==> config.mk <==
export PLATFORM = ihp-sg13g2
export DESIGN_NAME = mem_interface
export DESIGN_NICKNAME = d
export VERILOG_FILES = /design/src/rtl/mem_interface.sv
export SDC_FILE = /design/constraint.sdc
export NUM_CORES = 1
export LEC_CHECK = 0
export ABC_AREA = 1
export BUFFER_PORTS_ARGS = -buffer_cell sg13g2_buf_2
export CORE_UTILIZATION = 40
export DETAILED_ROUTE_END_ITERATION = 16
export GPL_TIMING_DRIVEN = 0
export PLACE_DENSITY = 0.71
export SETUP_SLACK_MARGIN = 0.3
export SLEW_MARGIN = 25
export SYNTH_ARGS = -nofsm -noshare
export SYNTH_HDL_FRONTEND = slang
export SYNTH_SLANG_ARGS = --single-unit
==> constraint.sdc <==
create_clock -name clk -period 1.2 [get_ports clk]
set_input_delay 0.18 -clock clk [delete_from_list [all_inputs] [get_ports clk]]
set_output_delay 0.18 -clock clk [all_outputs]
set_load 0.05 [all_outputs]
==> src/rtl/mem_interface.sv <==
// Memory interface between the CPU datapath (MAR/MDR) and a single-port memory.
// A single outstanding transaction is allowed; it ends on mem_ack or when the wait counter times out.
module mem_interface #(
    parameter int ADDR_W  = 9,
    parameter int TIMEOUT = 15
) (
    input  logic              clk,
    input  logic              reset_n,
    input  logic [31:0]       bus_in,
    input  logic              mar_in,
    input  logic              mdr_in,
    input  logic              read,
    input  logic              write,
    input  logic [31:0]       mem_rdata,
    input  logic              mem_ack,
    output logic [ADDR_W-1:0] mem_addr,
    output logic [31:0]       mem_wdata,
    output logic              mem_req,
    output logic              mem_we,
    output logic [31:0]       mdr_q,
    output logic [ADDR_W-1:0] mar_q,
    output logic              mem_busy,
    output logic              mem_done,
    output logic              err_timeout,
    output logic              err_proto
);
    typedef enum logic [1:0] {IDLE, RD, WR} state_t;

    state_t     state, state_nxt;
    logic [3:0] cnt;
    logic       rd_start, wr_start, ack_hit, tmo_hit, proto_hit;

    always_comb begin
        rd_start  = (state == IDLE) && mdr_in && read;
        wr_start  = (state == IDLE) && write && !rd_start;
        ack_hit   = (state != IDLE) && mem_ack;
        // Timeout fires on the edge that would bring the counter to TIMEOUT.
        tmo_hit   = (state != IDLE) && !mem_ack && (cnt == 4'(TIMEOUT - 1));
        proto_hit = ((state == IDLE) && rd_start && write) ||
                    ((state != IDLE) && (mdr_in || read || write));
    end

    always_comb begin
        state_nxt = state;
        case (state)
            IDLE: begin
                if (rd_start)      state_nxt = RD;
                else if (wr_start) state_nxt = WR;
            end
            RD, WR: begin
                if (ack_hit || tmo_hit) state_nxt = IDLE;
            end
            default: state_nxt = IDLE;
        endcase
    end

    // Request outputs decode straight from state so an async reset drops them at once.
    assign mem_busy = (state != IDLE);
    assign mem_req  = mem_busy;
    assign mem_we   = (state == WR);

    always_ff @(posedge clk or negedge reset_n) begin
        if (!reset_n) state <= IDLE;
        else          state <= state_nxt;
    end

    always_ff @(posedge clk or negedge reset_n) begin
        if (!reset_n) begin
            mar_q       <= '0;
            mdr_q       <= '0;
            mem_addr    <= '0;
            mem_wdata   <= '0;
            mem_done    <= 1'b0;
            err_timeout <= 1'b0;
            err_proto   <= 1'b0;
            cnt         <= '0;
        end else begin
            mem_done <= ack_hit || tmo_hit;
            if (proto_hit) err_proto <= 1'b1;
            if (tmo_hit)   err_timeout <= 1'b1;
            if (state == IDLE) begin
                cnt <= '0;
                if (mar_in)            mar_q <= bus_in[ADDR_W-1:0];
                if (mdr_in && !read)   mdr_q <= bus_in;
                if (rd_start || wr_start) mem_addr <= mar_q;
                if (wr_start)          mem_wdata <= mdr_q;
            end else begin
                cnt <= cnt + 4'd1;
                if (state == RD) begin
                    if (ack_hit)      mdr_q <= mem_rdata;
                    else if (tmo_hit) mdr_q <= 32'hDEADBEEF;
                end
            end
        end
    end
endmodule

==> reports/results.tsv, run 1 <==
metric	value	unit
outcome	complete, but fails checks	
violations	fanout limit, setup timing	
netlist.area_leader.share	0.613	
ys_warn_count	1	
avgViaCountPerCell	5.57	
slew-limit-headroom	0.902	
grt_max_degree	17	
first_iter_violations	172	
die_area	0.0288	mm2
drv_fanout	1	
crit_buf_inv	4	
cts_max_level	4	
setup_violations	1	
io_pins	159	
cp.arrival	1.42	ns
syn_inst	409	
netlist_top_cells_area	dfrbpq_1, inv_1, nand2_1, o21ai_1, a22oi_1	
worstPathRequired	1.41	ns
nFillCells	794	
die_w	170	um
diodes	0	
antenna_found_initial	0	
yosysUniqueCellTypes	20	
cts_max_path_buffers	2	
hold_buffers	0	
hold_class	input pin to flip-flop	
synth-seq-cells	91	
root_buffer	buf_4	
fin_ws	-0.00834	ns
slowest_stage	dfrbpq_2	
worst_pin_slew	0.246	ns
p_leak	0.490	uW
floorplan.initialDensity	0.409	
fin_util	0.684	
syn_area_per_cell	17.8	um2
vias	3814	
layout.cells.non_filler	685	
portBuffers	158	
synth_most_common_cell	dfrbpq_1	
fmaxAchievable	0.828	GHz
holdWs	0.0370	ns
clk_pin_slew	0.04	ns
ys_seq_area_frac	0.613	
crit_family	simple AND/OR/NAND/NOR gates	
path_cells	nor2_2 > nor2_2 > nand2_2 > buf_1 > buf_1 > buf_1 > buf_2 > nand4_1 > nand2_2 > nand2_1 > nand2_2	
endpoint_kind	flip-flop	
synthFlopType	dfrbpq_1	
cp-start-kind	flip-flop	
peakVddDrop	13.1	mV
seq_area	0.00448	mm2
synth_nets	480	
final-hold-violation-count	0	
grt_usage	0.0902	
drive_above_1_share	0.470	
crit_type	flip-flop to flip-flop	
clock_skew	0.00441	ns
cts_tree	done	
slew_viol_final	0	
ant_nets	0	
grt_pass1_wl	28.9	mm
dr.pass1.iters	4	
place_ws	-0.360	ns
grt_pass1_vias	3888	
synth_common_cells	dfrbpq_1, inv_1, nand2_1	
grt.overflow.total	0	
dp_cells	604	
powerDensity	1420	mW/mm2
fin_nets	743	
critical_path.max_fanout	4	
dpl.hpwl	14.5	mm
die_height	170	um
rsz0062_at_grt	true	
area_growth	67.2	%
yosysTopAreaCell	dfrbpq_1	
worstSkewPairLatency	0.33	ns
core	0.0178	mm2
numCtsBuffers	17	
gp_congestion	0.564	
min_period	1.21	ns
multi_input_area	0.00227	mm2
wl_per_cell	29.5	um
drc	0	
syn_area	0.00727	mm2
r2r_slack	-0.008	ns
drt-total-wl	20.2	mm
cts.sinks	91	
max_stage_delay	0.20	ns
drv_cap	0	
min_period_over_period	1.01	
tapCellCount	0	
placementRows	35	
## worst min-delay path, stage by stage
cell and delay (ns):
buf_2 0.06, inv_1 0.04, o21ai_1 0.06
## where the power goes
group          internal (uW)  switching [uW]  total [uW]
clock                   1110             822        1930
sequential              5930             607        6530
combinational           4350            4450        8800
total                  11400            5880       17300
## sequential cells by signal (all words and copies together), names as in the netlist
register	flops
mdr_q	32
mem_wdata	32
mar_q	9
mem_addr	9
cnt	4
state	2
err_proto	1
err_timeout	1
mem_done	1
## per-stage QoR
stage | TNS [ns] | total power, uW | instance area [um2]
after global routing | -0.205 | 18000 | 12200
after CTS | 0 | 15800 | 11000
after detailed placement | -21.90 | 12200 | 9000
after global placement | -30.46 | 11900 | 8730
final | -0.00834 | 17300 | 12200
after floorplan | 0 | 10200 | 7300
## per-layer routing
layer	routed length [um]	part of all wire	global-route usage
Metal4	485	0.024	0.000158
Metal5	0	0	0
Metal2	11400	0.56	0.236
Metal3	8370	0.41	0.136
## final timing paths
kind / startpoint / to / cells past startpoint
hold reg to reg: mem_wdata[28] / mem_wdata[28] / 2
setup reg to reg: state[1] / state[0] / 11
hold / removal: bus_in[3] / mar_q[3] / 3
setup / recovery: state[1] / state[0] / 11
max in group asynchronous: reset_n / mar_q[0] / 5
min in group asynchronous: reset_n / mem_wdata[28] / 3
## cell type report
cell class / count / share of cell area
Clock buffer: 27 / 0.0382
Clock inverter: 5 / 0.00224
Inverter: 79 / 0.0361
Buffer: 23 / 0.0570
Timing Repair Buffer: 244 / 0.312
Multi-Input combinational cell: 216 / 0.186
Sequential cell: 91 / 0.368
## placed cells by master (no fill, tap or decap), types with 19 or more instances in the layout
| master | count |
|---|---|
| buf_16 | 32 |
| a22oi_1 | 32 |
| buf_8 | 68 |
| dfrbpq_1 | 80 |
| o21ai_1 | 42 |
| buf_4 | 39 |
| buf_1 | 45 |
| inv_1 | 81 |
| nand2_2 | 32 |
| nand2_1 | 25 |
| buf_2 | 110 |
| mux2_1 | 19 |
## kinds of logic after synthesis
kind of cell    share of synthesized area
simple gates                        0.103
buf+inv                             0.104
flops                               0.613
compound gates                      0.133
mux                                0.0474
## timing repair
item                                    4_1_cts  5_1_grt
gates cloned                                  0        0
setup buffers                                36       13
resized for setup                           139      162
pin swaps                                    31       36
endpoints found under the setup margin      115      155
Power figures use the tool's default switching activity.
==> run 2, diff against run 1 <==
--- a/config.mk
+++ b/config.mk
@@ -11,8 +11,10 @@
 export DETAILED_ROUTE_END_ITERATION = 16
 export GPL_TIMING_DRIVEN = 0
 export PLACE_DENSITY = 0.71
+export REMOVE_ABC_BUFFERS = 1
 export SETUP_SLACK_MARGIN = 0.3
 export SLEW_MARGIN = 25
 export SYNTH_ARGS = -nofsm -noshare
 export SYNTH_HDL_FRONTEND = slang
 export SYNTH_SLANG_ARGS = --single-unit
+export TNS_END_PERCENT = 30
==> run 2 against run 1 <==
Net effect:
- the flow finishes with violations (fanout limit)
- global-route usage down 0.89 points
- maximum frequency up 4.8%
- clock power down 8%
- cell area down 8.4%
- clock skew up 0.0032 ns
- register-to-register slack better by 0.06 ns
- worst hold slack worse by 0.0066 ns
- non-clock buffer count down 34
- combinational power down 11%
- critical path depth down 1
- die area unchanged
- critical endpoint is now mem_addr[0]
- largest cell class is now sequential cells
- largest power group unchanged
==> reports/results.tsv, run 2 (synthesis gave the netlist of run 1 again) <==
metric	value	unit
r2r_slack	0.05	ns
slew-limit-headroom	0.907	
min_period	1.15	ns
portBuffers	158	
numCtsBuffers	17	
fin_nets	709	
layout.cells.non_filler	641	
area_growth	53.1	%
final_cell_mix	buf_2, dfrbpq_1, inv_1	
p_seq_frac	0.402	
endpoint	mem_addr[0]	
tapCellCount	0	
worstSkewPairLatency	0.34	ns
dr.pass1.iters	4	
grt_max_degree	17	
hold_class	input pin to flip-flop	
peakVddDrop	15.8	mV
fin_util	0.626	
ff2ff_path_depth	10	
drc	0	
worstPathRequired	1.41	ns
vias	3543	
top_regs	mdr_q: 32 flops, mem_wdata: 32 flops	
violations	fanout limit	
place_ws	-0.688	ns
clock_skew	0.00761	ns
design_area	0.0111	mm2
clockPowerShare	0.111	
cts_max_path_buffers	2	
place_area	0.00875	mm2
floorplan.initialDensity	0.409	
switching_share	0.347	
drv_cap	0	
placementRows	35	
cts_tree	done	
r2r-start	state[1]	
nFillCells	861	
rsz0062_at_grt	true	
final-hold-violation-count	0	
diodes	0	
core	0.0178	mm2
grt_pass1_vias	3708	
slew_viol_final	0	
power.internal	10500	uW
fmaxAchievable	0.867	GHz
avgViaCountPerCell	5.53	
drv_fanout	1	
root_buffer	buf_4	
worst_pin_slew	0.233	ns
die_height	170	um
min_period_over_period	0.961	
cp-start-kind	flip-flop	
slowest_stage	dfrbpq_2	
p_leak	0.528	uW
max_stage_delay	0.19	ns
first_iter_violations	121	
outcome	complete, but fails checks	
die_w	170	um
critical_path.max_fanout	8	
setup_violations	0	
path_cells	nor2_2 > buf_8 > nand2_2 > inv_2 > nand2_2 > buf_8 > buf_16 > nand2_2 > buf_8 > mux2_1	
drive_above_1_share	0.468	
endpoint_kind	flip-flop	
antenna_found_initial	0	
ant_nets	0	
cp-startpoint	state[1]	
final_common_cell	buf_2	
cts_max_level	4	
hold_buffers	0	
grt_usage	0.0813	
wl_per_cell	28.0	um
dpl.hpwl	13.5	mm
cp.arrival	1.37	ns
clk_pin_slew	0.04	ns
cts.sinks	91	
die_area	0.0288	mm2
io_pins	159	
dp_cells	594	
grt_pass1_wl	26.2	mm
fin_ws	0.0470	ns
powerDensity	1440	mW/mm2
grt.overflow.total	0	
crit_type	flip-flop to flip-flop	
drt-total-wl	18.0	mm
p_total	16000	uW
power.switching	5570	uW
r2r_end	mem_addr[0]	
combPwrFrac	0.487	
gp_congestion	0.517	
run 2: cell count changes in the layout (fill, tap and decap cells not counted), sizes merged:
cell / before / now
buf: 294 / 250
run 2: power by group through the flow:
| stage | Combinational [uW] | Sequential [uW] | Clock [uW] |
|---|---|---|---|
| CTS | 6290 | 6360 | 1820 |
| global route | 8260 | 6550 | 1940 |
| global placement | 5130 | 6350 | 0 |
| detailed placement | 5410 | 6390 | 0 |
| finish | 7810 | 6440 | 1780 |
| floorplan | 1510 | 8340 | 0 |
run 2: metrics by stage:
step,hold slack (ns),setup TNS [ns]
CTS,0.0277,0
global route,0.0184,-0.138
global placement,0.274,-130.01
finish,0.0304,0
floorplan,0.265,-52.48
detailed placement,0.280,-22.22
run 2: final cells by class:
type / count / area (um2) / area share
Clock buffer: 17 / 392 / 0.0352
Clock inverter: 5 / 27.2 / 0.00244
Inverter: 79 / 446 / 0.0401
Multi-Input combinational cell: 216 / 2290 / 0.206
Sequential cell: 91 / 4470 / 0.401
Timing Repair Buffer: 233 / 3510 / 0.315
run 2: worst min-delay path by stage:
stage                startpoint  cells after the start  slack, ns          end
global route          bus_in[5]                      3       0.02     mar_q[5]
detailed placement  err_timeout                      1       0.28  err_timeout
floorplan                cnt[3]                      1       0.26       cnt[3]
finish                bus_in[5]                      3       0.03     mar_q[5]
CTS                   bus_in[6]                      3       0.03     mar_q[6]
global placement    err_timeout                      1       0.27  err_timeout
run 2: critical path, delay by kind of cell (launching register included):
| kind | cells | cell delay (ns) |
|---|---|---|
| flip-flops | 1 | 0.19 |
| multiplexers | 1 | 0.16 |
| AND/OR/NAND/NOR | 4 | 0.29 |
| buffers and inverters | 5 | 0.41 |
run 2: per-layer routing:
layer	up-vias	wire length, um	global-route usage
Metal5	-	0	0
Metal3	43	7380	0.126
Metal2	1649	10400	0.209
Metal4	0	189	0
Metal1	1851	-	-
run 2: repair_timing:
action,in CTS,in global routing
pin swaps,3,19
resized for setup,93,161
setup buffers,18,7
setup endpoints to repair,90,143
